## src/rtl/counter_pkg.sv

```systemverilog
// Shared types and elaboration helpers for the up/down step counter family.
package counter_pkg;

    typedef enum logic {
        CNT_WRAP = 1'b0,
        CNT_SAT  = 1'b1
    } cnt_mode_e;

    // Ceiling log2; returns at least 1 so the result is usable as a bus width.
    function automatic int clog2_w(input longint unsigned v);
        int r;
        longint unsigned p;
        r = 0;
        p = 1;
        while (p < v) begin
            p = p << 1;
            r = r + 1;
        end
        return (r == 0) ? 1 : r;
    endfunction

    // Width of the signed intermediate sum: one guard bit for carry, one for sign.
    function automatic int step_width(input int width);
        return width + 2;
    endfunction

    // A single step must never be able to wrap more than once.
    function automatic bit params_legal(input int width, input int inc_size,
                                        input int dec_size, input longint unsigned max_val);
        longint unsigned inc_max;
        longint unsigned dec_max;
        longint unsigned cnt_max;
        inc_max = (longint'(1) << inc_size) - 1;
        dec_max = (longint'(1) << dec_size) - 1;
        cnt_max = (longint'(1) << width) - 1;
        return (width > 0) && (inc_max <= max_val) && (dec_max <= max_val)
               && (max_val <= cnt_max);
    endfunction

endpackage

```

## src/rtl/counter_step_calc.sv

```systemverilog
// Combinational next-count computation with wrap/saturate boundary handling.
module counter_step_calc
    import counter_pkg::*;
#(
    parameter int               WIDTH    = 8,
    parameter int               INC_SIZE = 4,
    parameter int               DEC_SIZE = 4,
    parameter logic [WIDTH-1:0] MAX_VAL  = {WIDTH{1'b1}}
) (
    input  logic [WIDTH-1:0]    count,
    input  logic [INC_SIZE-1:0] inc,
    input  logic [DEC_SIZE-1:0] dec,
    input  cnt_mode_e           mode,
    output logic [WIDTH-1:0]    next,
    output logic                ovf_nxt,
    output logic                unf_nxt
);

    localparam int SW = step_width(WIDTH);

    logic [SW-1:0] sum;
    logic [SW-1:0] max_ext;

    assign max_ext = SW'(MAX_VAL);

    always_comb begin
        sum     = SW'(count) + SW'(inc) - SW'(dec);
        next    = WIDTH'(sum);
        ovf_nxt = 1'b0;
        unf_nxt = 1'b0;
        // The top bit of sum is the sign: a negative result is an underflow.
        if (sum[SW-1]) begin
            unf_nxt = 1'b1;
            next    = (mode == CNT_SAT) ? '0 : WIDTH'(sum + max_ext + SW'(1));
        end else if (sum > max_ext) begin
            ovf_nxt = 1'b1;
            next    = (mode == CNT_SAT) ? MAX_VAL : WIDTH'(sum - max_ext - SW'(1));
        end
    end

endmodule

```

## src/rtl/updown_counter.sv

```systemverilog
// Up/down step counter with programmable bound, wrap/saturate and load.
// Optional sticky threshold flag enabled by defining UPDOWN_COUNTER_THRESH_EN.
module updown_counter
    import counter_pkg::*;
#(
    parameter int               WIDTH    = 8,
    parameter int               INC_SIZE = 4,
    parameter int               DEC_SIZE = 4,
    parameter int               SATURATE = 0,
    parameter logic [WIDTH-1:0] MAX_VAL  = {WIDTH{1'b1}}
) (
    input  logic                clk,
    input  logic                rst,
    input  logic                en,
    input  logic                load,
    input  logic [WIDTH-1:0]    load_val,
    input  logic [INC_SIZE-1:0] inc,
    input  logic [DEC_SIZE-1:0] dec,
`ifdef UPDOWN_COUNTER_THRESH_EN
    input  logic [WIDTH-1:0]    thresh,
    input  logic                thr_clr,
    output logic                thr_hit,
`endif
    output logic [WIDTH-1:0]    count,
    output logic                ovf,
    output logic                unf,
    output logic                at_max,
    output logic                at_zero
);

    generate
        if (!params_legal(WIDTH, INC_SIZE, DEC_SIZE, longint'(MAX_VAL))) begin : g_illegal
            $error("updown_counter: step sizes exceed MAX_VAL or MAX_VAL exceeds WIDTH");
        end
    endgenerate

    localparam cnt_mode_e MODE = (SATURATE != 0) ? CNT_SAT : CNT_WRAP;

    logic [WIDTH-1:0] count_q, count_d;
    logic             ovf_q, ovf_d;
    logic             unf_q, unf_d;
    logic             at_max_q, at_max_d;
    logic             at_zero_q, at_zero_d;

    logic [WIDTH-1:0] step_next;
    logic             step_ovf;
    logic             step_unf;

    counter_step_calc #(
        .WIDTH    (WIDTH),
        .INC_SIZE (INC_SIZE),
        .DEC_SIZE (DEC_SIZE),
        .MAX_VAL  (MAX_VAL)
    ) u_step (
        .count   (count_q),
        .inc     (inc),
        .dec     (dec),
        .mode    (MODE),
        .next    (step_next),
        .ovf_nxt (step_ovf),
        .unf_nxt (step_unf)
    );

    always_comb begin
        count_d = count_q;
        ovf_d   = 1'b0;
        unf_d   = 1'b0;
        if (load) begin
            count_d = (load_val > MAX_VAL) ? MAX_VAL : load_val;
        end else if (en) begin
            count_d = step_next;
            ovf_d   = step_ovf;
            unf_d   = step_unf;
        end
        // Flags are derived from the next count so they land on the same edge.
        at_max_d  = (count_d == MAX_VAL);
        at_zero_d = (count_d == '0);
    end

    always_ff @(posedge clk or posedge rst) begin
        if (rst) begin
            count_q   <= '0;
            ovf_q     <= 1'b0;
            unf_q     <= 1'b0;
            at_max_q  <= 1'b0;
            at_zero_q <= 1'b1;
        end else begin
            count_q   <= count_d;
            ovf_q     <= ovf_d;
            unf_q     <= unf_d;
            at_max_q  <= at_max_d;
            at_zero_q <= at_zero_d;
        end
    end

    assign count   = count_q;
    assign ovf     = ovf_q;
    assign unf     = unf_q;
    assign at_max  = at_max_q;
    assign at_zero = at_zero_q;

`ifdef UPDOWN_COUNTER_THRESH_EN
    logic thr_hit_q, thr_hit_d;

    always_comb begin
        thr_hit_d = thr_hit_q;
        if (thr_clr) begin
            thr_hit_d = 1'b0;
        end
        if ((count_d >= thresh) && (count_q < thresh)) begin
            thr_hit_d = 1'b1;
        end
    end

    always_ff @(posedge clk or posedge rst) begin
        if (rst) begin
            thr_hit_q <= 1'b0;
        end else begin
            thr_hit_q <= thr_hit_d;
        end
    end

    assign thr_hit = thr_hit_q;
`endif

endmodule

```

## config.mk

```make
export PLATFORM = asap7
export DESIGN_NAME = updown_counter
export DESIGN_NICKNAME = d
export VERILOG_FILES = /design/src/rtl/counter_pkg.sv /design/src/rtl/counter_step_calc.sv /design/src/rtl/updown_counter.sv
export SDC_FILE = /design/constraint.sdc
export NUM_CORES = 1
export LEC_CHECK = 0
export ABC_AREA = 1
export BUFFER_PORTS_ARGS = -buffer_cell BUFx2_ASAP7_75t_R
export CORE_MARGIN = 1.5
export CORE_UTILIZATION = 55
export CORNER = BC
export DETAILED_ROUTE_END_ITERATION = 10
export HOLD_SLACK_MARGIN = 15.0
export MAX_ROUTING_LAYER = M5
export PLACE_DENSITY = 0.81
export SLEW_MARGIN = 20
export SYNTH_ARGS = -nofsm -noshare
export SYNTH_HDL_FRONTEND = slang
export SYNTH_SLANG_ARGS = --single-unit
export TNS_END_PERCENT = 100
```

## constraint.sdc

```tcl
# times in ps, capacitances in fF
create_clock -name clk -period 322 [get_ports clk]
set_clock_uncertainty 10 [all_clocks]
set_input_delay 48.3 -clock clk [delete_from_list [all_inputs] [get_ports clk]]
set_output_delay 48.3 -clock clk [all_outputs]
set_load 2 [all_outputs]
```

* Yosys cells after proc, flatten, opt, wreduce, memory -nomap -nowiden
Cells that the tools add are included.
** Storage, ports and cells
- Bits in registers :: 12
- Output and inout port bits :: 12
- Logic and storage cells :: 25
** Operators by class
- $add $sub $neg :: 6
- $lt $le $gt $ge :: 1
- Eq/ne operators :: 1
- Muxes and demuxes :: 11
- Reductions and logical operators :: 1
** Operators by type and width (count)
- $mux W8 :: 4
- $gt A10 B8 Y1 const B :: 1
- $sub A9 B4 Y10 :: 1
- $add A8 B4 Y9 :: 1
- $add A8 B1 Y8 const B :: 1
- $add A8 B8 Y8 const B :: 1
- $eq A8 B8 Y1 const B :: 1
- $logic_not A8 Y1 :: 1
- $sub A8 B1 Y8 const B :: 1
- $sub A8 B8 Y8 const B :: 1
- $mux W1 :: 7

* Depth between registers and ports, before layout
- Depth after elaboration :: 9
- Depth in mapped cells :: 14

* Modules after synthesis
Synthesis repeated with hierarchy kept, for this count alone.
** Unflattened totals
- Cell total of the unflattened synthesis :: 160
- Area total of the unflattened synthesis :: 21.068 µm²
** Modules (own cells, without submodules)
- updown_counter :: times used 1, cells each 79, area each 11.679 µm², seq. area each 4.549 µm²
- counter_step_calc :: times used 1, cells each 81, area each 9.390 µm², seq. area each 0.000 µm²

* Least setup slack after synthesis
Ideal clock, no wire load.
- Kind :: input -> register
- Start point :: in inc[2]
- End point :: reg at_max_q, in the netlist at_max
- Setup time :: 14.8 ps
- Arrival time :: 274.4 ps
- Required time :: 297.2 ps
- Path slack :: 22.8 ps
- Stages :: 13
- Buffers on the path :: 0
- Cells stage by stage :: INVx1 -> FAx1 -> NAND2x2 -> INVx1 -> AOI21x1 -> AOI21x1 -> NOR2x1 -> INVx1 -> NAND2x1 -> AOI21x1 -> NOR2x1 -> OAI21x1 -> NOR2x2
** Between the ends
- Word-level cells in the longest chain between the ends :: 9
- Elaborated cells on any way between the ends :: 12
- Those cells by class :: add/sub: 6; order compare: 1; eq/ne: 1; mux: 4
** Ends and longest elaborated chain
- start, declared :: line updown_counter.sv:17 : input logic [INC_SIZE-1:0] inc,
- $add A8 B4 Y9 * :: line counter_step_calc.sv:27 : sum = SW'(count) + SW'(inc) - SW'(dec);
- $sub A9 B4 Y10 * :: line counter_step_calc.sv:27
- $sub A8 B8 Y8 :: line counter_step_calc.sv:37 : next = (mode == CNT_SAT) ? MAX_VAL : WIDTH'(sum - max_ext - SW'(1));
- $sub A8 B1 Y8 :: line counter_step_calc.sv:37
- $mux W8 :: line counter_step_calc.sv:35 : end else if (sum > max_ext) begin
- $mux W8 * :: line counter_step_calc.sv:32 : if (sum[SW-1]) begin
- $mux W8 * :: line updown_counter.sv:70 : end else if (en) begin
- $mux W8 * :: line updown_counter.sv:68 : if (load) begin
- $eq A8 B8 Y1 * :: line updown_counter.sv:76 : at_max_d = (count_d == MAX_VAL);
- net at_max_d :: line updown_counter.sv:42 : logic at_max_q, at_max_d;
- end signal, assigned :: line updown_counter.sv:91 : at_max_q <= at_max_d;
- end, declared :: line updown_counter.sv:42
The timed path passes the listed nets; every way through them passes the cells marked *.

* Worst setup path in the final report
- Start point :: reg count_q[2], in the netlist count[2]
- End point :: reg at_max_q, in the netlist at_max
** Between the ends
- Word-level cells in the longest chain between the ends :: 9
- Elaborated cells on any way between the ends :: 12
- Those cells by class :: add/sub: 6; order compare: 1; eq/ne: 1; mux: 4
** Ends and longest elaborated chain
- start, declared :: line updown_counter.sv:39 : logic [WIDTH-1:0] count_q, count_d;
- start signal, assigned :: line updown_counter.sv:88 : count_q <= count_d;
- $add A8 B4 Y9 :: line counter_step_calc.sv:27
- $sub A9 B4 Y10 :: line counter_step_calc.sv:27
- $sub A8 B8 Y8 :: line counter_step_calc.sv:37
- $sub A8 B1 Y8 :: line counter_step_calc.sv:37
- $mux W8 :: line counter_step_calc.sv:35
- $mux W8 :: line counter_step_calc.sv:32
- $mux W8 * :: line updown_counter.sv:70
- $mux W8 * :: line updown_counter.sv:68
- $eq A8 B8 Y1 * :: line updown_counter.sv:76
- net at_max_d :: line updown_counter.sv:42
Marked as above.

==> results.sh <==
export IMPL_status="completed"
export IMPL_cp_required_ps=330
export IMPL_initial_core_util=0.567
export IMPL_crit_type="register to register"
export IMPL_n_fill_cell=208
export IMPL_switchingPower_uw=171
export IMPL_rows=22
export IMPL_rrSetupSlack_ps=14
export IMPL_p_leak_nw=12.5
export IMPL_synth_xor_xnor_area_share=0.0494
export IMPL_fin_nets=246
export IMPL_cts_tree="done"
export IMPL_seq_area_um2=4.55
export IMPL_critPathMaxFanout=4
export IMPL_synth_area_per_cell_um2=0.114
export IMPL_tightest_slew_ps=96.1
export IMPL_ys_async_sr_fraction=1.00
export IMPL_final_setup_tns_ps=0
export IMPL_dieArea_um2=82.5
export IMPL_finalHoldViolations=0
export IMPL_via_per_inst=5.56
export IMPL_ant_nets=0
export IMPL_synth_compound_area_frac=0.249
export IMPL_die_y_um=9.08
export IMPL_grt_busiest_layer="M2"
export IMPL_vias=1474
export IMPL_multiInputGateArea_um2=13.0
export IMPL_layout_drive_gt1_share=0.299
export IMPL_min_path_type="input port to async pin"
export IMPL_antenna_cells=0
export IMPL_slew_headroom=0.700
export IMPL_finalPower_uw=332
export IMPL_gp_congestion=0.509
export IMPL_grt_usage=0.0788
export IMPL_clkLatencyLatePin_ps=30
export IMPL_firstDrtPassIters=2
export IMPL_global_route_usage_m2=0.135
export IMPL_cts_setup_buffers=0
export IMPL_grt_first_pass_wirelength_um=626
export IMPL_cts_hold_buf=0
export IMPL_seq_area_frac_synth=0.223
export IMPL_core_area_um2=35.9
export IMPL_post_place_ws_ps=-2.90
export IMPL_cts_clk_slew_worst_paths_ps=18
export IMPL_yosys_warnings=1
export IMPL_synthTopCellsByCount="INVx1, AOI21x1, OAI21x1"
export IMPL_cp_cell_sequence="FAx1 > NAND2x2 > INVx1 > AOI21x1 > AOI21x1 > NOR2x1 > INVx1 > NAND2x1 > AOI21x1 > NOR2x1 > OAI21x1 > NOR2x2"
export IMPL_cts_sinks=12
export IMPL_syn_area_um2=20.4
export IMPL_intPower_uw=161
export IMPL_worst_path_most_repeated_cell="AOI21x1"
export IMPL_syn_inst=178
export IMPL_sw_frac_of_total=0.515
export IMPL_area_growth_pct=19.6
export IMPL_grt_use_m4=0.0134
export IMPL_synth_cell_types=29
export IMPL_cpPeakStageDelay_ps=80
export IMPL_cts_resized_gates=0
export IMPL_wl_um=360
export IMPL_grt_max_degree=13
export IMPL_grt_pass1_vias=1460
export IMPL_die_w_um=9.08
export IMPL_period_needed_ps=308
export IMPL_htree_levels=1
export IMPL_drc_errors=0
export IMPL_stdcell_area_um2=24.3
export IMPL_placed_cell_area_um2=24.0
export IMPL_first_iter_violations=5
export IMPL_seqPwrFrac=0.190
export IMPL_synth_area_top_cells="DFFASRHQNx1, AOI21x1, INVx1"
export IMPL_critPathLaunchType="register"
export IMPL_arrival_ps=316
export IMPL_ctsLongestPathBuffers=2
export IMPL_synth_top_area_share=0.223
export IMPL_grt_ovfl_total=0
export IMPL_portBuffers=31
export IMPL_ir_drop_mv=3.30
export IMPL_fmax_mhz=3240
export IMPL_synth_main_ff_cell="DFFASRHQNx1"
export IMPL_final_period_utilization=0.957
export IMPL_rsz0062_at_grt="no"
export IMPL_slew_viol_final=0
export IMPL_p_comb_frac=0.673
export IMPL_hold_ws_ps=22.0
export IMPL_endpoint_kind="register"
export IMPL_crit_path_top_delay_cell="FAx1"
export IMPL_hpwl_um=320
export IMPL_final_setup_viol_count=0
export IMPL_clockRootBuffer="BUFx2"
export IMPL_synth_simple_gate_area_share=0.296
export IMPL_synthAdderAreaFrac=0.0466
export IMPL_ys_ff_latch=12
export IMPL_drv_cap=0
export IMPL_synth_most_common_cell="INVx1"
export IMPL_synth_comb_area_leader="simple AND/OR/NAND/NOR gates"
export IMPL_clockPowerShare=0.138
export IMPL_cts_made_buffers=3
export IMPL_use_m3=0.119
export IMPL_wl_per_cell_um=1.36
export IMPL_worst_slack_ps=13.8
export IMPL_io_pins=32
export IMPL_powerDensity_nw_per_um2=13600
export IMPL_yosysTopAreaCell="DFFASRHQNx1"
## state kept, by name (all words and copies together) (netlist names)
register,count
at_zero,1
count,8
unf,1
at_max,1
ovf,1
## cell type report
type | instances | area share
multi-input cells | 113 | 0.536
flip-flops and latches | 12 | 0.187
repair buffers | 32 | 0.0964
inverters | 48 | 0.0904
well taps | 44 | 0.0527
tie cells | 12 | 0.0216
clock buffers | 4 | 0.0162
## metrics by stage
step / util / instances
2_1_floorplan: - / 189
3_3_place_gp: 0.667 / 261
3_5_place_dp: 0.667 / 261
4_1_cts: 0.678 / 265
5_1_grt: 0.678 / 265
6_report: 0.678 / 265
## worst max-delay path: cells and delay by family, from the launching register on
family / cells / cell delay, ps
fa+ha+maj: 1 / 80
simple gates: 5 / 72
compound gates: 4 / 57
flops: 1 / 50
buf+inv: 2 / 25
## worst paths after layout
check / from / depth (start not counted) / to
worst max-delay path: count[2] / 12 / at_max
worst min-delay path: rst / 2 / at_max
worst max register to register: count[2] / 12 / at_max
worst min register to register: count[5] / 1 / unf
max in group asynchronous: rst / 2 / at_zero
min in group clk: load_val[1] / 3 / count[1]
## cell families after synthesis
family	after synthesis
other cells	1
simple gates	56
compound gates	46
buf+inv	52
flops	12
xor+xnor	6
fa+ha+maj	5
## metal layers
layer	wire (µm)	vias up
M4	24	21
M7	0	-
M1	-	601
M2	142	780
M5	23	0
M6	0	0
M3	169	72
## cell usage in the layout (no fill, tap or decap), types with 7 or more instances in the layout
cell,synthesis,final
NOR2x1,13,13
AND2x2,7,7
BUFx2,1,34
OAI21x1,16,16
TIEHIx1,1,12
NAND2x1,14,14
AOI21x1,17,17
INVx1,43,43
AO21x1,10,10
DFFASRHQNx1,12,12
## power by group through the flow
stage,Combinational (mW),Clock [mW],Sequential [mW]
after global placement,0.223,0,0.0641
after CTS,0.225,0.0462,0.0629
after floorplan,0.200,0,0.0607
after detailed placement,0.224,0,0.0641
after global routing,0.235,0.0479,0.0637
final,0.223,0.0457,0.0630
Note: power is estimated with default switching activity, not from simulation.
